`src/rtl/k_and_s_pkg.sv`:
```
// Shared types and constants for the K&S control path: decoded instruction
// encoding, ALU operation codes and a timer width helper.
package k_and_s_pkg;

  typedef enum logic [4:0] {
    I_NOP    = 5'd0,
    I_LOAD   = 5'd1,
    I_STORE  = 5'd2,
    I_MOVE   = 5'd3,
    I_ADD    = 5'd4,
    I_SUB    = 5'd5,
    I_AND    = 5'd6,
    I_OR     = 5'd7,
    I_BRANCH = 5'd8,
    I_BZERO  = 5'd9,
    I_BNZERO = 5'd10,
    I_BNEG   = 5'd11,
    I_BNNEG  = 5'd12,
    I_HALT   = 5'd13,
    I_BOV    = 5'd14,
    I_BUOV   = 5'd15
  } decoded_instruction_type;

  // ALU codes kept as plain integers so any OP_W >= 3 can carry them.
  localparam int ALU_PASS = 0;
  localparam int ALU_ADD  = 1;
  localparam int ALU_SUB  = 2;
  localparam int ALU_AND  = 3;
  localparam int ALU_OR   = 4;

  // Timer needs to hold 0..MEM_TIMEOUT; keep at least one bit when disabled.
  function automatic int timer_width(input int timeout);
    return (timeout < 1) ? 1 : $clog2(timeout + 1);
  endfunction

endpackage

```
`src/rtl/ks_mem_wait_timer.sv`:
```
// Wait-state timer: cleared outside memory waits, counts cycles without
// mem_ready, flags expiry on the cycle the MEM_TIMEOUT-th stall would occur.
module ks_mem_wait_timer
  import k_and_s_pkg::*;
#(
  parameter int MEM_TIMEOUT = 15
) (
  input  logic clk_i,
  input  logic rst_i,
  input  logic clear_i,
  input  logic count_i,
  output logic expire_o
);

  localparam int TW = timer_width(MEM_TIMEOUT);
  localparam logic [TW-1:0] LAST = TW'((MEM_TIMEOUT == 0) ? 0 : MEM_TIMEOUT - 1);

  logic [TW-1:0] timer_q, timer_d;

  // Next timer value: clear wins over count.
  always_comb begin
    timer_d = timer_q;
    if (clear_i) begin
      timer_d = '0;
    end else if (count_i) begin
      timer_d = timer_q + 1'b1;
    end
  end

  // Timer register with synchronous reset.
  always_ff @(posedge clk_i) begin
    if (rst_i) begin
      timer_q <= '0;
    end else begin
      timer_q <= timer_d;
    end
  end

  // A zero timeout disables expiry entirely.
  assign expire_o = (MEM_TIMEOUT != 0) && count_i && (timer_q == LAST);

endmodule

```
`src/rtl/ks_control_unit_mw.sv`:
```
// Multicycle K&S control FSM with memory-ready handshake, wait-state timeout
// fault, overflow branches and a retired-instruction counter.
//
// state    | meaning
// ---------+--------------------------------------------------
// RST_S    | post-reset idle, all controls low
// FETCH    | read instruction, wait for mem_ready
// IR_LD    | load instruction register
// DECODE   | sample instruction and flags, latch ALU op
// EXEC     | ALU operation, update flags (not for MOVE)
// WB       | write ALU result to register file
// MEM_ADDR | drive data address for LOAD/STORE
// LD_WAIT  | data read, wait for mem_ready
// WB_LOAD  | write loaded data to register file
// ST_WAIT  | data write, wait for mem_ready
// BR       | take branch, update PC
// PC_EN    | sequential PC increment
// HALTED   | stopped by HALT until reset
// FAULT    | memory timeout, stopped until reset
module ks_control_unit_mw
  import k_and_s_pkg::*;
#(
  parameter int OP_W        = 3,
  parameter int CNT_W       = 16,
  parameter int MEM_TIMEOUT = 15,
  parameter bit HAS_OVF_BR  = 1'b1
) (
  input  logic                    clk_i,
  input  logic                    rst_i,
  input  decoded_instruction_type decoded_instruction_i,
  input  logic                    zero_op_i,
  input  logic                    neg_op_i,
  input  logic                    unsigned_overflow_i,
  input  logic                    signed_overflow_i,
  input  logic                    mem_ready_i,
  output logic                    branch_o,
  output logic                    pc_enable_o,
  output logic                    ir_enable_o,
  output logic                    write_reg_enable_o,
  output logic                    addr_sel_o,
  output logic                    c_sel_o,
  output logic                    flags_reg_enable_o,
  output logic [OP_W-1:0]         operation_o,
  output logic                    ram_read_enable_o,
  output logic                    ram_write_enable_o,
  output logic                    halt_o,
  output logic                    mem_fault_o,
  output logic [CNT_W-1:0]        retired_cnt_o
);

  if (OP_W < 3) begin : g_op_w_check
    $error("ks_control_unit_mw: OP_W must be >= 3");
  end

  typedef enum logic [3:0] {
    RST_S, FETCH, IR_LD, DECODE, EXEC, WB, MEM_ADDR,
    LD_WAIT, WB_LOAD, ST_WAIT, BR, PC_EN, HALTED, FAULT
  } state_t;

  state_t                  state_q, state_d;
  decoded_instruction_type instr_q, instr_d;
  logic [OP_W-1:0]         operation_q, operation_d;
  logic [CNT_W-1:0]        retired_q;
  logic                    in_wait, tmr_expire, retire;

  assign in_wait = (state_q == FETCH) || (state_q == LD_WAIT) || (state_q == ST_WAIT);
  assign retire  = (state_q == BR) || (state_q == PC_EN);

  ks_mem_wait_timer #(
    .MEM_TIMEOUT(MEM_TIMEOUT)
  ) u_timer (
    .clk_i    (clk_i),
    .rst_i    (rst_i),
    .clear_i  (!in_wait),
    .count_i  (in_wait && !mem_ready_i),
    .expire_o (tmr_expire)
  );

  // Next-state decode and Moore control outputs.
  always_comb begin
    state_d            = state_q;
    instr_d            = instr_q;
    operation_d        = operation_q;
    branch_o           = 1'b0;
    pc_enable_o        = 1'b0;
    ir_enable_o        = 1'b0;
    write_reg_enable_o = 1'b0;
    addr_sel_o         = 1'b0;
    c_sel_o            = 1'b0;
    flags_reg_enable_o = 1'b0;
    ram_read_enable_o  = 1'b0;
    ram_write_enable_o = 1'b0;
    halt_o             = 1'b0;
    mem_fault_o        = 1'b0;
    case (state_q)
      RST_S: state_d = FETCH;
      FETCH: begin
        addr_sel_o        = 1'b1;
        ram_read_enable_o = 1'b1;
        if (mem_ready_i)     state_d = IR_LD;
        else if (tmr_expire) state_d = FAULT;
      end
      IR_LD: begin
        addr_sel_o  = 1'b1;
        ir_enable_o = 1'b1;
        state_d     = DECODE;
      end
      DECODE: begin
        instr_d = decoded_instruction_i;
        case (decoded_instruction_i)
          I_MOVE:   begin operation_d = OP_W'(ALU_PASS); state_d = EXEC; end
          I_ADD:    begin operation_d = OP_W'(ALU_ADD);  state_d = EXEC; end
          I_SUB:    begin operation_d = OP_W'(ALU_SUB);  state_d = EXEC; end
          I_AND:    begin operation_d = OP_W'(ALU_AND);  state_d = EXEC; end
          I_OR:     begin operation_d = OP_W'(ALU_OR);   state_d = EXEC; end
          I_LOAD,
          I_STORE:  state_d = MEM_ADDR;
          I_BRANCH: state_d = BR;
          I_BZERO:  state_d = zero_op_i  ? BR : PC_EN;
          I_BNZERO: state_d = !zero_op_i ? BR : PC_EN;
          I_BNEG:   state_d = neg_op_i   ? BR : PC_EN;
          I_BNNEG:  state_d = !neg_op_i  ? BR : PC_EN;
          I_BOV:    state_d = (HAS_OVF_BR && signed_overflow_i)   ? BR : PC_EN;
          I_BUOV:   state_d = (HAS_OVF_BR && unsigned_overflow_i) ? BR : PC_EN;
          I_HALT:   state_d = HALTED;
          default:  state_d = PC_EN;
        endcase
      end
      EXEC: begin
        flags_reg_enable_o = (instr_q != I_MOVE);
        state_d            = WB;
      end
      WB: begin
        write_reg_enable_o = 1'b1;
        state_d            = PC_EN;
      end
      MEM_ADDR: state_d = (instr_q == I_STORE) ? ST_WAIT : LD_WAIT;
      LD_WAIT: begin
        ram_read_enable_o = 1'b1;
        if (mem_ready_i)     state_d = WB_LOAD;
        else if (tmr_expire) state_d = FAULT;
      end
      WB_LOAD: begin
        c_sel_o            = 1'b1;
        write_reg_enable_o = 1'b1;
        state_d            = PC_EN;
      end
      ST_WAIT: begin
        ram_write_enable_o = 1'b1;
        if (mem_ready_i)     state_d = PC_EN;
        else if (tmr_expire) state_d = FAULT;
      end
      BR: begin
        branch_o    = 1'b1;
        pc_enable_o = 1'b1;
        state_d     = FETCH;
      end
      PC_EN: begin
        pc_enable_o = 1'b1;
        addr_sel_o  = 1'b1;
        state_d     = FETCH;
      end
      HALTED: halt_o = 1'b1;
      FAULT: begin
        halt_o      = 1'b1;
        mem_fault_o = 1'b1;
      end
      default: state_d = RST_S;
    endcase
  end

  // State, latched instruction and ALU op registers.
  always_ff @(posedge clk_i) begin
    if (rst_i) begin
      state_q     <= RST_S;
      instr_q     <= I_NOP;
      operation_q <= '0;
    end else begin
      state_q     <= state_d;
      instr_q     <= instr_d;
      operation_q <= operation_d;
    end
  end

  // Retired-instruction counter, bumped as BR or PC_EN hands back to FETCH.
  always_ff @(posedge clk_i) begin
    if (rst_i) begin
      retired_q <= '0;
    end else if (retire) begin
      retired_q <= retired_q + 1'b1;
    end
  end

  assign operation_o   = operation_q;
  assign retired_cnt_o = retired_q;

endmodule

```
`config.mk`:
```
export PLATFORM = ihp-sg13g2
export DESIGN_NAME = ks_control_unit_mw
export DESIGN_NICKNAME = d
export VERILOG_FILES = /design/src/rtl/k_and_s_pkg.sv /design/src/rtl/ks_mem_wait_timer.sv /design/src/rtl/ks_control_unit_mw.sv
export SDC_FILE = /design/constraint.sdc
export NUM_CORES = 1
export LEC_CHECK = 0
export BUFFER_PORTS_ARGS = -buffer_cell sg13g2_buf_2
export CAP_MARGIN = 20
export CORE_MARGIN = 20
export CORE_UTILIZATION = 50
export CTS_CLUSTER_DIAMETER = 150
export DETAILED_ROUTE_END_ITERATION = 6
export GPL_TIMING_DRIVEN = 0
export HOLD_SLACK_MARGIN = 0.12
export PLACE_DENSITY = 0.78
export SETUP_SLACK_MARGIN = 0.05
export SLEW_MARGIN = 15
export SYNTH_ARGS = -nofsm -noshare
export SYNTH_HDL_FRONTEND = slang
export SYNTH_SLANG_ARGS = --single-unit
```
`constraint.sdc`:
```
create_clock -name clk_i -period 3.3 [get_ports clk_i]
set_input_delay 0.33 -clock clk_i [delete_from_list [all_inputs] [get_ports clk_i]]
set_output_delay 0.33 -clock clk_i [all_outputs]
set_load 0.05 [all_outputs]
```
Yosys cells after proc, flatten, opt, wreduce, memory -nomap -nowiden

Index checks and enable logic that the tools add are counted.

Bits in registers: 32
Input port bits: 12
Word-level logic and storage cells: 82

$add $sub $neg: 2
Equality and inequality tests: 31
Mux-type cells: 25
Bitwise logic cells: 1
Reductions and logical operators: 18

Operators by type and width:

| kind                                                                    | number |
|---|---|
| 4-bit one-hot mux with 10 select lines                                  | 2 |
| 5-bit by 4-bit equality test with 1-bit output, second input constant   | 8 |
| 4-bit equality test, second input constant                              | 7 |
| 5-bit by 3-bit equality test with 1-bit output, second input constant   | 4 |
| 4-bit 2-to-1 mux                                                        | 5 |
| 1-bit 2-to-1 mux                                                        | 17 |
| 16-bit by 1-bit adder with 16-bit output, second input constant         | 1 |
| 4-bit by 3-bit equality test with 1-bit output, second input constant   | 4 |
| 5-bit by 2-bit equality test with 1-bit output, second input constant   | 3 |
| 3-bit one-hot mux with 5 select lines                                   | 1 |
| 2-bit OR reduction                                                      | 6 |
| 4-bit by 2-bit equality test with 1-bit output, second input constant   | 2 |
| 3-bit OR reduction                                                      | 2 |
| 5-bit by 1-bit equality test with 1-bit output, second input constant   | 1 |
| 5-bit by 2-bit inequality test with 1-bit output, second input constant | 1 |
| 5-bit nonzero test                                                      | 1 |
| 5-bit OR reduction                                                      | 1 |
| 4-bit by 1-bit adder with 4-bit output, second input constant           | 1 |
| 4-bit by 1-bit equality test with 1-bit output, second input constant   | 1 |
| 4-bit zero test                                                         | 1 |
| 1-bit logical OR                                                        | 3 |
| 1-bit logical AND                                                       | 2 |
| 2-bit AND reduction                                                     | 1 |
| 1-bit zero test                                                         | 1 |
| 1-bit NOT                                                               | 1 |

Logic depth before layout (Yosys ltp)

Gate-level depths: netlist of the first run.

Depth after elaboration: 8
Gate-level depth with buffers: 7
Mapped depth without buffers: 5

Hierarchy

From an unflattened synthesis of the first run, not the netlist that was laid out.

Cell total of the unflattened synthesis: 236
Area total of the unflattened synthesis: 3481.8 µm²

By module, submodules not included:

| module             | instances | cells each | area an instance (µm²) |
|---|---|---|---|
| ks_control_unit_mw | 1         | 218        | 3131.6 |
| ks_mem_wait_timer  | 1         | 18         | 350.2 |

Least setup slack after synthesis of the first run

Ideal clock, no wire load.

Kind: flip-flop to output port
Start point: reg state_q[1]
End point: out mem_fault_o
Arrival: 1.007 ns
Required time: 2.970 ns
Setup slack: 1.963 ns
Stages on the path, launching flop included: 6
Buffers on the path: 2
Cell sequence: dfrbpq_1 > buf_8 > buf_1 > nor2b_1 > and2_1 > and2_1

Word-level cells in the longest chain between the ends: 2

Ends and longest elaborated chain:

| what                   | RTL line                  | text |
|---|---|---|
| from (decl)            | ks_control_unit_mw.sv:60  | `state_t state_q, state_d;` |
| from (signal assigned) | ks_control_unit_mw.sv:179 | `state_q <= state_d;` |
| 4-bit equality test    | ks_control_unit_mw.sv:95  | `case (state_q)` |
| 1-bit 2-to-1 mux       | ks_control_unit_mw.sv:95  |  |
| to (decl)              | ks_control_unit_mw.sv:47  | `output logic mem_fault_o,` |

No other way between the ends.

Worst setup path in the final report of the first run

Ends and elaborated chain as after synthesis.

==> metrics.txt, run 1 <==
# TYPE chip_impl_metric gauge
chip_impl_metric{name="synthesis.area_per_instance",unit="um2"} 15.00
chip_impl_metric{name="slew_headroom",unit=""} 0.8448
chip_impl_metric{name="taps",unit=""} 0
chip_impl_metric{name="clkTransAtPathRegs",unit="ns"} 0.04
chip_impl_metric{name="detail-route-antenna-nets",unit=""} 0
chip_impl_info{name="setup.worst_path.end_class",value="output port"} 1
chip_impl_metric{name="flop_pwr_share",unit=""} 0.649
chip_impl_metric{name="top_level_ports",unit=""} 42
chip_impl_metric{name="layout_worst_path_cycle_share",unit=""} 0.5206
chip_impl_metric{name="achievable-frequency",unit="MHz"} 582.1
chip_impl_metric{name="power_density",unit="mW/mm2"} 196.3
chip_impl_info{name="worst_path_max_delay_cell",value="sg13g2_dfrbpq_1"} 1
chip_impl_metric{name="netlist_instances",unit=""} 230
chip_impl_metric{name="final_nets",unit=""} 334
chip_impl_metric{name="cellLeakagePower",unit="nW"} 157.9
chip_impl_metric{name="drt-vias-per-instance",unit=""} 5.319
chip_impl_metric{name="core.rowCount",unit=""} 21
chip_impl_metric{name="cap_violations",unit=""} 0
chip_impl_metric{name="globalRouteOverflowTotal",unit=""} 0
chip_impl_info{name="start_kind",value="flip-flop"} 1
chip_impl_metric{name="drt_first_iter_violations",unit=""} 118
chip_impl_metric{name="holdBufCountCts",unit=""} 0
chip_impl_metric{name="timing_worst_slew_pin_value",unit="ns"} 0.3893
chip_impl_metric{name="cts_made_buffers",unit=""} 9
chip_impl_metric{name="gpl.final_weighted_congestion",unit=""} 0.5112
chip_impl_info{name="worst_path_dominant_cell_family",value="buffers and inverters"} 1
chip_impl_metric{name="report.final.hold_viol_count",unit=""} 0
chip_impl_metric{name="grt_first_pass_wirelength",unit="um"} 10630
chip_impl_metric{name="p_int",unit="W"} 0.0006730
chip_impl_metric{name="numClockSinks",unit=""} 32
chip_impl_metric{name="power.share.switching",unit=""} 0.1908
chip_impl_metric{name="clk_path_buf_depth",unit=""} 2
chip_impl_metric{name="critical_path_buf_inv_count",unit=""} 5
chip_impl_metric{name="crit_cells",unit=""} 8
chip_impl_metric{name="dieArea",unit="mm2"} 0.01514
chip_impl_metric{name="synthDominantCellAreaShare",unit=""} 0.4545
chip_impl_metric{name="setup_violations",unit=""} 0
chip_impl_metric{name="fp.dieW",unit="um"} 123.1
chip_impl_metric{name="clk_latency",unit="ns"} 0.22
chip_impl_metric{name="timing.reg2reg.worst_path_depth",unit=""} 8
chip_impl_metric{name="combinationalPowerShare",unit=""} 0.127
chip_impl_metric{name="n_fill_cell",unit=""} 371
chip_impl_metric{name="total_power",unit="W"} 0.0008319
chip_impl_metric{name="ys_seq_area_frac",unit=""} 0.4545
chip_impl_metric{name="placeableCoreArea",unit="mm2"} 0.006554
chip_impl_metric{name="crit_path_max_incr_delay",unit="ns"} 0.18
chip_impl_info{name="synth_top_cell_by_area",value="sg13g2_dfrbpq_1"} 1
chip_impl_metric{name="drt_pre_antenna_iters",unit=""} 4
chip_impl_metric{name="finalWorstSetupSlack",unit="ns"} 1.582
chip_impl_info{name="most_frequent_standard_cell_in_the_layout_excluding_fill_and_tap_cells",value="sg13g2_buf_2"} 1
chip_impl_metric{name="port-buffer-count",unit=""} 39
chip_impl_metric{name="area_growth",unit="%"} 22.88
chip_impl_metric{name="timing.setup.tns",unit="ns"} 0
chip_impl_metric{name="synth_cell_types",unit=""} 28
chip_impl_info{name="tritoncts",value="built"} 1
chip_impl_metric{name="drive_above_1_share",unit=""} 0.1625
chip_impl_metric{name="detail_route.drc_violations",unit=""} 0
chip_impl_metric{name="min_path_cells",unit=""} 2
chip_impl_metric{name="via_count_of_the_first_global_routing_pass",unit=""} 1754
chip_impl_metric{name="wl_per_instance",unit="um"} 20.60
chip_impl_info{name="timing.setup.critical_path_class",value="reg -> out"} 1
chip_impl_metric{name="postCtsSetupRepairBufs",unit=""} 0
chip_impl_metric{name="maxSlewViolCount",unit=""} 0
chip_impl_metric{name="dpl_worst_slack",unit="ns"} 1.828
chip_impl_info{name="status",value="finished, final reports clean"} 1
chip_impl_metric{name="gr-usage-all-layers",unit=""} 0.06204
chip_impl_metric{name="detailed_place_hpwl",unit="um"} 5294
chip_impl_metric{name="critical_path_arrival",unit="ns"} 1.39
chip_impl_metric{name="worstPathMaxFanout",unit=""} 8
chip_impl_metric{name="routed-via-count",unit=""} 1702
chip_impl_metric{name="synth_seq_cells",unit=""} 32
chip_impl_info{name="layout.cells.most_common_list",value="sg13g2_buf_2 (39), sg13g2_nor2_1 (33), sg13g2_dfrbpq_1 (32), sg13g2_tiehi (32), sg13g2_nand2_1 (25)"} 1
chip_impl_metric{name="ir_drop",unit="V"} 0.001333
chip_impl_metric{name="util_after_layout",unit=""} 0.6467
chip_impl_metric{name="effective_utilization_at_floorplan",unit=""} 0.5263
chip_impl_info{name="series_of_cell_instances_along_the_critical_path",value="buf_8, buf_1, buf_1, buf_1, nor2b_1, and2_1, and2_1, buf_2"} 1
chip_impl_metric{name="grt_antenna_before_repair",unit=""} 0
chip_impl_info{name="root_buffer",value="sg13g2_buf_4"} 1
chip_impl_metric{name="route.final.wire_length",unit="um"} 6591
chip_impl_info{name="worst_path_most_repeated_cell",value="sg13g2_buf_1"} 1
chip_impl_metric{name="net_load_switching_power",unit="W"} 0.0001587
chip_impl_metric{name="cts_resized",unit=""} 0
chip_impl_metric{name="power.share.clock",unit=""} 0.224
chip_impl_metric{name="htreeDepth",unit=""} 3
chip_impl_info{name="min-delay-path-class",value="reg -> reg"} 1
chip_impl_metric{name="grt_start_max_net_pins",unit=""} 9
chip_impl_metric{name="antennaDiodeCount",unit=""} 0
chip_impl_metric{name="post_synthesis_cell_area",unit="mm2"} 0.003449
chip_impl_info{name="setup_repair_after_global_routing_missed_its_margin",value="no"} 1
chip_impl_metric{name="critPathRequiredTime",unit="ns"} 2.97
chip_impl_info{name="ys_top_cells_by_area",value="sg13g2_dfrbpq_1 (45%), sg13g2_nor2_1 (6.9%), sg13g2_nand2_1 (5.3%)"} 1
chip_impl_metric{name="timing.final.crit_period",unit="ns"} 1.718
chip_impl_metric{name="die_height",unit="um"} 123.1
chip_impl_metric{name="clock-skew-final",unit="ns"} 0.003594
chip_impl_metric{name="ys.warnings.count",unit=""} 1
chip_impl_metric{name="fanout_violations",unit=""} 0
synthesized netlist by cell type:
cell and instances:
sg13g2_and3_1 2, sg13g2_tiehi 1, sg13g2_nand3b_1 4, sg13g2_nor4_1 4, sg13g2_nor3_1 11, sg13g2_nor2_1 33, sg13g2_a22oi_1 5, sg13g2_or3_1 1
sg13g2_nand4_1 4, sg13g2_a221oi_1 4, sg13g2_inv_1 9, sg13g2_o21ai_1 13, sg13g2_a21oi_1 13, sg13g2_buf_8 2, sg13g2_a21o_1 3, sg13g2_xor2_1 12
sg13g2_nand3_1 7, sg13g2_nor2b_1 9, sg13g2_nor4_2 1, sg13g2_buf_4 1, sg13g2_nand2_1 25, sg13g2_or2_1 3, sg13g2_nand2b_1 7, sg13g2_buf_1 9
sg13g2_xnor2_1 7, sg13g2_and2_1 7, sg13g2_dfrbpq_1 32, sg13g2_mux2_1 1
metrics by stage:
stage | area, um2 | cells | hold WS, ns
after global routing | 4238 | 320 | 0.3080
after detailed placement | 4108 | 311 | 0.2906
final | 4238 | 320 | 0.2995
after global placement | 4028 | 300 | 0.2871
after floorplan | 3674 | 261 | 0.2757
after CTS | 4238 | 320 | 0.2994
sequential cells by signal, summed over array words and instances, names as in the netlist:
name,count
retired_cnt_o,16
operation_o,3
instr_q,5
u_timer.timer_q,4
state_q,4
power groups by stage:
| stage | combinational [W] | clock, W | sequential [W] |
|---|---|---|---|
| 2_1_floorplan | 0.0000736 | 0 | 0.000546 |
| 3_3_place_gp | 0.000100 | 0 | 0.000545 |
| 3_5_place_dp | 0.000105 | 0 | 0.000546 |
| 4_1_cts | 0.000105 | 0.000191 | 0.000540 |
| 5_1_grt | 0.000118 | 0.000209 | 0.000540 |
| 6_report | 0.000106 | 0.000186 | 0.000540 |
cells by family after synthesis:
logic type,after synthesis,synth area share
compound gates,38,0.1120
xor+xnor,19,0.07996
buf+inv,21,0.05103
flops,32,0.4545
mux,1,0.005261
other cells,1,0.002104
simple gates,118,0.2951
final cells by class:
| type | count | area, um2 | share of cell area |
|---|---|---|---|
| Buffer | 12 | 127.0 | 0.02997 |
| Tie cell | 32 | 232.2 | 0.05479 |
| Clock buffer | 9 | 130.6 | 0.03082 |
| Inverter | 9 | 48.99 | 0.01156 |
| Multi-Input combinational cell | 176 | 1698 | 0.4007 |
| Sequential cell | 32 | 1568 | 0.3699 |
| Timing Repair Buffer | 50 | 433.6 | 0.1023 |
final timing paths:
check,start,to,slack (ns)
worst max-delay path,state_q[1],mem_fault_o,1.58
worst min-delay path,instr_q[2],instr_q[2],0.30
worst max register to register,state_q[1],retired_cnt_o[15],1.85
worst min register to register,instr_q[2],instr_q[2],0.30
layer usage:
layer   vias up  routed length, um  track usage
Metal2      734               3751       0.1639
Metal3       17               2785      0.09322
Metal4        0                 53            0
Metal1      951                  -            -
Metal5        -                  0            0
worst register-to-register path: stages (launching register included):
cell and delay, ns:
sg13g2_dfrbpq_1 0.19, sg13g2_buf_8 0.08, sg13g2_buf_1 0.15, sg13g2_nand3b_1 0.11, sg13g2_buf_4 0.11, sg13g2_nor4_2 0.31, sg13g2_nand4_1 0.20, sg13g2_xor2_1 0.13
sg13g2_nor2_1 0.05
Note: power is estimated with default switching activity, not from simulation.
==> run 2: changes to the inputs <==
--- a/config.mk
+++ b/config.mk
@@ -5,6 +5,7 @@
 export SDC_FILE = /design/constraint.sdc
 export NUM_CORES = 1
 export LEC_CHECK = 0
+export ABC_AREA = 1
 export BUFFER_PORTS_ARGS = -buffer_cell sg13g2_buf_2
 export CAP_MARGIN = 20
 export CORE_MARGIN = 20
@@ -13,7 +14,7 @@
 export DETAILED_ROUTE_END_ITERATION = 6
 export GPL_TIMING_DRIVEN = 0
 export HOLD_SLACK_MARGIN = 0.12
-export PLACE_DENSITY = 0.78
+export PLACE_DENSITY = 0.82
 export SETUP_SLACK_MARGIN = 0.05
 export SLEW_MARGIN = 15
 export SYNTH_ARGS = -nofsm -noshare
==> constraint.sdc (replaced) <==
create_clock -name clk_i -period 1.54 [get_ports clk_i]
set_input_delay 0.154 -clock clk_i [delete_from_list [all_inputs] [get_ports clk_i]]
set_output_delay 0.154 -clock clk_i [all_outputs]
set_load 0.05 [all_outputs]
==> run 2 against run 1 <==
Net effect: global-route usage hardly changed; core utilization is 2.7 points higher; clock power rose by 110%; highest routed layer unchanged.
==> metrics.txt, run 2 <==
# TYPE chip_impl_metric gauge
chip_impl_info{name="status",value="finished, final reports clean"} 1
chip_impl_metric{name="critical_path_arrival",unit="ns"} 1.52
chip_impl_info{name="series_of_cell_instances_along_the_critical_path",value="inv_1, nor3_2, nand4_1, nor3_2, nand4_1, nor3_2, nand2_1, nand2b_1, nor2b_1"} 1
chip_impl_metric{name="synth_seq_cells",unit=""} 32
chip_impl_metric{name="clkTransAtPathRegs",unit="ns"} 0.04
chip_impl_metric{name="ys_seq_area_frac",unit=""} 0.4680
chip_impl_info{name="layout.cells.most_common_list",value="sg13g2_inv_1 (42), sg13g2_buf_2 (41), sg13g2_nor2_1 (39)"} 1
chip_impl_info{name="start_kind",value="flip-flop"} 1
chip_impl_metric{name="metal3_routed_length",unit="um"} 2915
chip_impl_info{name="tritoncts",value="built"} 1
chip_impl_metric{name="report.final.hold_viol_count",unit=""} 0
chip_impl_metric{name="detail-route-antenna-nets",unit=""} 0
chip_impl_metric{name="numClockSinks",unit=""} 32
chip_impl_metric{name="yosys-mux-area-fraction",unit=""} 0
chip_impl_metric{name="metal4RoutedLength",unit="um"} 168
chip_impl_info{name="setup_repair_after_global_routing_missed_its_margin",value="no"} 1
chip_impl_info{name="yosysMostFrequentCell",value="sg13g2_inv_1"} 1
chip_impl_metric{name="wl_per_instance",unit="um"} 18.66
chip_impl_metric{name="crit_path_max_incr_delay",unit="ns"} 0.22
chip_impl_metric{name="critPathRequiredTime",unit="ns"} 1.64
chip_impl_info{name="timing.setup.critical_path_class",value="reg -> reg"} 1
chip_impl_metric{name="cts_made_buffers",unit=""} 9
chip_impl_metric{name="antennaDiodeCount",unit=""} 0
chip_impl_info{name="min-delay-path-class",value="in -> reg"} 1
chip_impl_metric{name="n_fill_cell",unit=""} 331
chip_impl_metric{name="timing.final.crit_period",unit="ns"} 1.426
chip_impl_metric{name="top_level_ports",unit=""} 42
chip_impl_metric{name="ys.warnings.count",unit=""} 1
chip_impl_metric{name="drt_pre_antenna_iters",unit=""} 4
chip_impl_metric{name="xor_xnor_share_of_the_synthesized_area",unit=""} 0.004334
chip_impl_metric{name="route.final.wire_length",unit="um"} 6288
chip_impl_metric{name="final_nets",unit=""} 351
chip_impl_metric{name="critical_path_buf_inv_count",unit=""} 1
chip_impl_metric{name="gpl.final_weighted_congestion",unit=""} 0.5314
chip_impl_info{name="worst_path_dominant_cell_family",value="simple AND/OR/NAND/NOR gates"} 1
chip_impl_info{name="most_frequent_standard_cell_in_the_layout_excluding_fill_and_tap_cells",value="sg13g2_inv_1"} 1
chip_impl_metric{name="timing_worst_slew_pin_value",unit="ns"} 0.3399
chip_impl_metric{name="stdcell_area",unit="mm2"} 0.004155
chip_impl_metric{name="grt_start_max_net_pins",unit=""} 9
chip_impl_metric{name="drt-vias-per-instance",unit=""} 5.169
chip_impl_metric{name="layout_worst_path_cycle_share",unit=""} 0.9263
chip_impl_metric{name="area_growth",unit="%"} 24.05
chip_impl_metric{name="ir_drop",unit="V"} 0.003527
chip_impl_info{name="synth_top_cell_by_area",value="sg13g2_dfrbpq_1"} 1
chip_impl_info{name="worst_path_max_delay_cell",value="sg13g2_nand4_1"} 1
chip_impl_metric{name="cap_violations",unit=""} 0
chip_impl_metric{name="synthDominantCellAreaShare",unit=""} 0.4680
chip_impl_metric{name="dieArea",unit="mm2"} 0.01485
chip_impl_info{name="setup.worst_path.end_class",value="flip-flop"} 1
chip_impl_metric{name="placeableCoreArea",unit="mm2"} 0.006169
chip_impl_metric{name="wl_metal2",unit="um"} 3204
chip_impl_metric{name="util_after_layout",unit=""} 0.6735
chip_impl_metric{name="synth-simple-area-share",unit=""} 0.3342
chip_impl_metric{name="gr-usage-all-layers",unit=""} 0.06242
chip_impl_info{name="ys_top_cells_by_count",value="sg13g2_inv_1 (42), sg13g2_nor2_1 (39), sg13g2_dfrbpq_1 (32), sg13g2_nand2_1 (28), sg13g2_a21oi_1 (22)"} 1
chip_impl_metric{name="detailed_place_hpwl",unit="um"} 5117
chip_impl_metric{name="synth_cell_types",unit=""} 26
chip_impl_metric{name="port-buffer-count",unit=""} 41
chip_impl_metric{name="drt_first_iter_violations",unit=""} 94
chip_impl_metric{name="taps",unit=""} 0
chip_impl_metric{name="timing.setup.tns",unit="ns"} 0
chip_impl_metric{name="slew_headroom",unit=""} 0.8645
chip_impl_metric{name="fanout_violations",unit=""} 0
chip_impl_metric{name="die_height",unit="um"} 121.8
chip_impl_metric{name="worstPathMaxFanout",unit=""} 5
chip_impl_metric{name="detailed_place.area",unit="mm2"} 0.003975
chip_impl_metric{name="post_synthesis_cell_area",unit="mm2"} 0.003349
chip_impl_metric{name="clock-skew-final",unit="ns"} 0.005162
chip_impl_metric{name="netlist_instances",unit=""} 249
chip_impl_metric{name="core.rowCount",unit=""} 20
chip_impl_info{name="yosys_most_used_dff",value="sg13g2_dfrbpq_1"} 1
chip_impl_metric{name="clk_path_buf_depth",unit=""} 2
chip_impl_metric{name="achievable-frequency",unit="MHz"} 701.0
chip_impl_metric{name="via_count_of_the_first_global_routing_pass",unit=""} 1699
chip_impl_metric{name="power_density",unit="mW/mm2"} 445.1
chip_impl_metric{name="detail_route.drc_violations",unit=""} 0
chip_impl_metric{name="htreeDepth",unit=""} 3
chip_impl_metric{name="total_power",unit="W"} 0.001849
chip_impl_metric{name="maxSlewViolCount",unit=""} 0
chip_impl_metric{name="setup_violations",unit=""} 0
chip_impl_metric{name="drive_above_1_share",unit=""} 0.2196
chip_impl_metric{name="cellLeakagePower",unit="nW"} 142.4
chip_impl_info{name="worst_path_most_repeated_cell",value="sg13g2_nor3_2"} 1
chip_impl_metric{name="grt_first_pass_wirelength",unit="um"} 9900
chip_impl_metric{name="largest_register_ff_count",unit=""} 16
chip_impl_metric{name="synth-compound-area-share",unit=""} 0.1067
chip_impl_metric{name="routed-via-count",unit=""} 1742
chip_impl_info{name="synth_comb_area_leader",value="simple AND/OR/NAND/NOR gates"} 1
chip_impl_metric{name="fp.dieW",unit="um"} 121.8
chip_impl_metric{name="effective_utilization_at_floorplan",unit=""} 0.5429
chip_impl_metric{name="synthesis.area_per_instance",unit="um2"} 13.45
chip_impl_metric{name="grt_antenna_before_repair",unit=""} 0
chip_impl_info{name="root_buffer",value="sg13g2_buf_4"} 1
chip_impl_metric{name="clk_latency",unit="ns"} 0.22
chip_impl_info{name="ys_top_cells_by_area",value="sg13g2_dfrbpq_1 (47%), sg13g2_nor2_1 (8.5%), sg13g2_inv_1 (6.8%)"} 1
chip_impl_metric{name="finalWorstSetupSlack",unit="ns"} 0.1135
chip_impl_metric{name="dpl_worst_slack",unit="ns"} 0.07895
chip_impl_metric{name="globalRouteOverflowTotal",unit=""} 0
## run 2: cell types whose count changed in the layout (fill, tap and decap cells not counted), moves of 6 or more
cell | before | now
sg13g2_and2_1 | 7 | 1
sg13g2_a21oi_1 | 13 | 22
sg13g2_nor2_1 | 33 | 39
sg13g2_inv_1 | 9 | 42
sg13g2_nand3_1 | 7 | 14
sg13g2_dfrbpq_1 | 32 | 26
sg13g2_nor3_1 | 11 | 17
sg13g2_dfrbpq_2 | 0 | 6
sg13g2_nor2b_1 | 9 | 3
sg13g2_xor2_1 | 12 | 0
sg13g2_buf_1 | 20 | 9
sg13g2_xnor2_1 | 7 | 1
## run 2: layer usage
layer,vias to the layer above,share of wire,track usage
Metal4,0,0.027,0
Metal3,28,0.46,0.1031
Metal1,978,-,-
Metal5,-,0,0
Metal2,736,0.51,0.1522
## run 2: area by class of cell
| cell class | instances | area, um2 | area share |
|---|---|---|---|
| Sequential cell | 32 | 1579 | 0.3799 |
| Timing Repair Buffer | 48 | 431.8 | 0.1039 |
| Inverter | 45 | 261.3 | 0.06288 |
| Tie cell | 32 | 232.2 | 0.05590 |
| Multi-Input combinational cell | 168 | 1499 | 0.3607 |
| Buffer | 3 | 21.77 | 0.005240 |
| Clock buffer | 9 | 130.6 | 0.03144 |
## run 2: where the power goes
group / total [W] / internal (W) / switching (W)
clock network: 0.000399 / 0.000213 / 0.000186
logic: 0.000255 / 0.0000761 / 0.000179
registers: 0.00120 / 0.00117 / 0.0000245
total: 0.00185 / 0.00146 / 0.000389
## run 2: worst register-to-register path: stages, from the launching register on
cell	delay, ns
sg13g2_dfrbpq_1	0.20
sg13g2_inv_1	0.05
sg13g2_nor3_2	0.12
sg13g2_nand4_1	0.15
sg13g2_nor3_2	0.13
sg13g2_nand4_1	0.22
sg13g2_nor3_2	0.21
sg13g2_nand2_1	0.08
sg13g2_nand2b_1	0.05
sg13g2_nor2b_1	0.09
## run 2: kinds of logic after synthesis
kind of cell	count (synthesis)
buf+inv	48
other cells	1
compound gates	38
simple gates	129
xor+xnor	1
flops	32
## run 2: per-stage QoR
stage	hold WS (ns)	std cells
floorplan	0.2127	280
global placement	0.2789	321
detailed placement	0.2850	324
CTS	0.1373	334
global route	0.1418	337
finish	0.1438	337
## run 2: worst paths after layout
path	from	endpoint	slack (ns)	cells past startpoint
worst min-delay path	decoded_instruction_i[4]	instr_q[4]	0.14	3
worst max-delay path	retired_cnt_o[2]	retired_cnt_o[15]	0.11	9
worst max register to register	retired_cnt_o[2]	retired_cnt_o[15]	0.11	9
worst min register to register	instr_q[1]	instr_q[1]	0.29	2
## run 2: repair_timing
item	in CTS	in global routing
setup buffers	0	3
resized for setup	0	6
endpoints found under the hold margin	1	0
hold buffers	1	0
setup endpoints to repair	0	5
==> run 3: changes to the inputs <==
--- a/config.mk
+++ b/config.mk
@@ -6,15 +6,15 @@
 export NUM_CORES = 1
 export LEC_CHECK = 0
 export ABC_AREA = 1
-export BUFFER_PORTS_ARGS = -buffer_cell sg13g2_buf_2
 export CAP_MARGIN = 20
 export CORE_MARGIN = 20
 export CORE_UTILIZATION = 50
 export CTS_CLUSTER_DIAMETER = 150
 export DETAILED_ROUTE_END_ITERATION = 6
+export DONT_BUFFER_PORTS = 1
 export GPL_TIMING_DRIVEN = 0
 export HOLD_SLACK_MARGIN = 0.12
-export PLACE_DENSITY = 0.82
+export PLACE_DENSITY = 0.74
 export SETUP_SLACK_MARGIN = 0.05
 export SLEW_MARGIN = 15
 export SYNTH_ARGS = -nofsm -noshare
==> run 3 against run 2 <==
Net effect: register-to-register slack got worse by 0.12 ns; the run now ends with hold timing, setup timing unresolved; combinational power rose by 2%; routed wire length rose by 13%; count of clock-buffer cells in the layout did not move; core utilization fell by 0.088 points; sequential share of layout area rose by 0.14 points; first-iteration DRC count fell by 5.3%.
==> metrics.txt, run 3 (synthesized netlist as in run 2, its figures left out) <==
# TYPE chip_impl_metric gauge
chip_impl_metric{name="largest_register_ff_count",unit=""} 16
chip_impl_metric{name="route.final.wire_length",unit="um"} 7105
chip_impl_metric{name="maxSlewViolCount",unit=""} 0
chip_impl_metric{name="ir_drop",unit="V"} 0.003641
chip_impl_metric{name="detailed_place.area",unit="mm2"} 0.003603
chip_impl_info{name="failed_checks",value="hold timing, setup timing"} 1
chip_impl_metric{name="flop_pwr_share",unit=""} 0.642
chip_impl_metric{name="net_load_switching_power",unit="W"} 0.0004014
chip_impl_metric{name="combinationalPowerShare",unit=""} 0.140
chip_impl_metric{name="dpl_worst_slack",unit="ns"} -0.1172
chip_impl_metric{name="finalWorstSetupSlack",unit="ns"} -0.005122
chip_impl_metric{name="grt_antenna_before_repair",unit=""} 0
chip_impl_info{name="layout.cells.most_common_list",value="sg13g2_inv_1 (35), sg13g2_nor2_1 (35), sg13g2_tiehi (32)"} 1
chip_impl_metric{name="clk_path_buf_depth",unit=""} 2
chip_impl_metric{name="gpl.final_weighted_congestion",unit=""} 0.5445
chip_impl_info{name="worst_path_dominant_cell_family",value="simple AND/OR/NAND/NOR gates"} 1
chip_impl_metric{name="critPathRequiredTime",unit="ns"} 1.65
chip_impl_metric{name="power_density",unit="mW/mm2"} 448.7
chip_impl_metric{name="critical_path_arrival",unit="ns"} 1.65
chip_impl_metric{name="drt_first_iter_violations",unit=""} 89
chip_impl_metric{name="detail_route.drc_violations",unit=""} 0
chip_impl_metric{name="fin_hold_ws",unit="ns"} -0.009744
chip_impl_info{name="timing.setup.critical_path_class",value="reg -> reg"} 1
chip_impl_metric{name="timing_worst_slew_pin_value",unit="ns"} 0.4784
chip_impl_info{name="setup_repair_after_global_routing_missed_its_margin",value="yes"} 1
chip_impl_metric{name="port-buffer-count",unit=""} 0
chip_impl_metric{name="gr-usage-all-layers",unit=""} 0.07168
chip_impl_metric{name="clkTransAtPathRegs",unit="ns"} 0.04
chip_impl_metric{name="layout_worst_path_cycle_share",unit=""} 1.003
chip_impl_metric{name="finalNonFillerCells",unit=""} 326
chip_impl_metric{name="routed-via-count",unit=""} 1811
chip_impl_metric{name="die_height",unit="um"} 121.8
chip_impl_metric{name="worstPathMaxFanout",unit=""} 7
chip_impl_metric{name="metal3_routed_length",unit="um"} 3038
chip_impl_metric{name="effective_utilization_at_floorplan",unit=""} 0.5429
chip_impl_info{name="worst_path_max_delay_cell",value="sg13g2_nor2_2"} 1
chip_impl_info{name="setup.worst_path.end_class",value="flip-flop"} 1
chip_impl_metric{name="wl_per_instance",unit="um"} 21.79
chip_impl_metric{name="metal4RoutedLength",unit="um"} 178
chip_impl_metric{name="timing.setup.tns",unit="ns"} -0.005122
chip_impl_metric{name="n_fill_cell",unit=""} 320
chip_impl_metric{name="dieArea",unit="mm2"} 0.01485
chip_impl_metric{name="dpl.cell_count",unit=""} 283
chip_impl_metric{name="top_level_ports",unit=""} 42
chip_impl_info{name="topRoutingLayerUsed",value="Metal4"} 1
chip_impl_metric{name="crit_path_max_incr_delay",unit="ns"} 0.27
chip_impl_metric{name="clock-skew-final",unit="ns"} 0.003698
chip_impl_metric{name="holdBufCountCts",unit=""} 10
chip_impl_metric{name="fp.dieW",unit="um"} 121.8
chip_impl_metric{name="grt_first_pass_wirelength",unit="um"} 11150
chip_impl_metric{name="drt-vias-per-instance",unit=""} 5.555
chip_impl_metric{name="power.share.switching",unit=""} 0.2156
chip_impl_metric{name="via_count_of_the_first_global_routing_pass",unit=""} 1767
chip_impl_metric{name="achievable-frequency",unit="MHz"} 647.2
chip_impl_metric{name="power.share.clock",unit=""} 0.218
chip_impl_metric{name="slew_headroom",unit=""} 0.8092
chip_impl_info{name="status",value="complete, but fails checks"} 1
chip_impl_metric{name="placeableCoreArea",unit="mm2"} 0.006169
chip_impl_info{name="tritoncts",value="built"} 1
chip_impl_metric{name="globalRouteOverflowTotal",unit=""} 0
chip_impl_info{name="min-delay-path-class",value="in -> reg"} 1
chip_impl_metric{name="detailed_place_hpwl",unit="um"} 4942
chip_impl_metric{name="p_int",unit="W"} 0.001461
chip_impl_metric{name="taps",unit=""} 0
chip_impl_metric{name="numClockSinks",unit=""} 32
chip_impl_metric{name="area_growth",unit="%"} 23.89
chip_impl_info{name="root_buffer",value="sg13g2_buf_4"} 1
chip_impl_info{name="series_of_cell_instances_along_the_critical_path",value="inv_2, nor2_2, nand3_1, nor2b_2, nand2_2, nor2_2, nand2_2, nor2b_2, nand2_2, nor2_2, nand3_1, nand2_1, nor2_1"} 1
chip_impl_metric{name="drt_pre_antenna_iters",unit=""} 4
chip_impl_metric{name="setup_violations",unit=""} 1
chip_impl_metric{name="cellLeakagePower",unit="nW"} 142.0
chip_impl_metric{name="util_after_layout",unit=""} 0.6726
chip_impl_metric{name="timing.final.crit_period",unit="ns"} 1.545
chip_impl_metric{name="core.rowCount",unit=""} 20
chip_impl_info{name="start_kind",value="flip-flop"} 1
chip_impl_metric{name="fanout_violations",unit=""} 0
chip_impl_metric{name="htreeDepth",unit=""} 3
chip_impl_metric{name="grt_start_max_net_pins",unit=""} 9
chip_impl_metric{name="wl_metal2",unit="um"} 3889
chip_impl_metric{name="antennaDiodeCount",unit=""} 0
chip_impl_metric{name="cts_made_buffers",unit=""} 9
chip_impl_metric{name="critical_path_buf_inv_count",unit=""} 1
chip_impl_metric{name="stdcell_area",unit="mm2"} 0.004150
chip_impl_metric{name="drive_above_1_share",unit=""} 0.1626
chip_impl_metric{name="final_nets",unit=""} 340
chip_impl_metric{name="clk_latency",unit="ns"} 0.22
chip_impl_metric{name="cap_violations",unit=""} 0
chip_impl_metric{name="report.final.hold_viol_count",unit=""} 1
chip_impl_metric{name="detail-route-antenna-nets",unit=""} 0
[run 3: changes by cell type in the layout (fill, tap and decap cells not counted), moves of 3 or more]
cell | before | now
sg13g2_buf_1 | 9 | 29
sg13g2_buf_2 | 41 | 1
sg13g2_dlygate4sd3_1 | 1 | 10
sg13g2_inv_1 | 42 | 35
sg13g2_inv_2 | 2 | 9
sg13g2_nor2_1 | 39 | 35
sg13g2_nor2_2 | 3 | 7
sg13g2_nor3_1 | 17 | 14
sg13g2_nor3_2 | 5 | 8
[run 3: worst register-to-register path, stage delays in order (launching register included)]
cell,delay (ns)
sg13g2_dfrbpq_2,0.23
sg13g2_inv_2,0.06
sg13g2_nor2_2,0.27
sg13g2_nand3_1,0.19
sg13g2_nor2b_2,0.09
sg13g2_nand2_2,0.07
sg13g2_nor2_2,0.08
sg13g2_nand2_2,0.06
sg13g2_nor2b_2,0.07
sg13g2_nand2_2,0.05
sg13g2_nor2_2,0.08
sg13g2_nand3_1,0.09
sg13g2_nand2_1,0.05
sg13g2_nor2_1,0.03
[run 3: metrics by stage]
stage	hold WS [ns]	total power [W]
2_1_floorplan	0.2127	0.001376
3_3_place_gp	0.2153	0.001416
3_5_place_dp	0.2168	0.001422
4_1_cts	-0.02052	0.001855
5_1_grt	-0.03977	0.001947
6_report	-0.009744	0.001862
[run 3: power groups by stage]
stage	logic, W	registers [W]	clock network, W
after floorplan	0.000177	0.00120	0
after global placement	0.000211	0.00120	0
after detailed placement	0.000216	0.00121	0
after CTS	0.000245	0.00119	0.000416
after global routing	0.000286	0.00120	0.000463
final	0.000260	0.00120	0.000406
[run 3: repair_timing]
| item | 4_1_cts | 5_1_grt |
|---|---|---|
| hold endpoints to repair | 13 | 4 |
| resized for setup | 15 | 10 |
| pin swaps | 10 | 13 |
| gates cloned | 0 | 0 |
| setup buffers | 21 | 10 |
| setup endpoints to repair | 8 | 19 |
[run 3: metal layers]
layer	global-route usage	up-vias
Metal1	-	954
Metal2	0.1910	808
Metal3	0.1060	49
Metal4	0	0
Metal5	0	-
[run 3: path summary, 6_finish.rpt]
check             cells after the start  slack [ns]           endpoint        from
setup reg to reg                     13      -0.005  retired_cnt_o[14]  state_q[1]
hold / removal                        1       -0.01   retired_cnt_o[8]       rst_i
hold reg to reg                       2        0.29         instr_q[3]  instr_q[3]
setup / recovery                     13      -0.005  retired_cnt_o[14]  state_q[1]
[run 3: final cells by class]
cell class	instances	area, um2	share of cell area
flip-flops and latches	32	1582	0.3813
clock buffers	9	130.6	0.03148
plain buffers	3	21.77	0.005247
repair buffers	37	361.1	0.08701
tie cells	32	232.2	0.05597
inverters	45	274.0	0.06603
multi-input cells	168	1548	0.3730
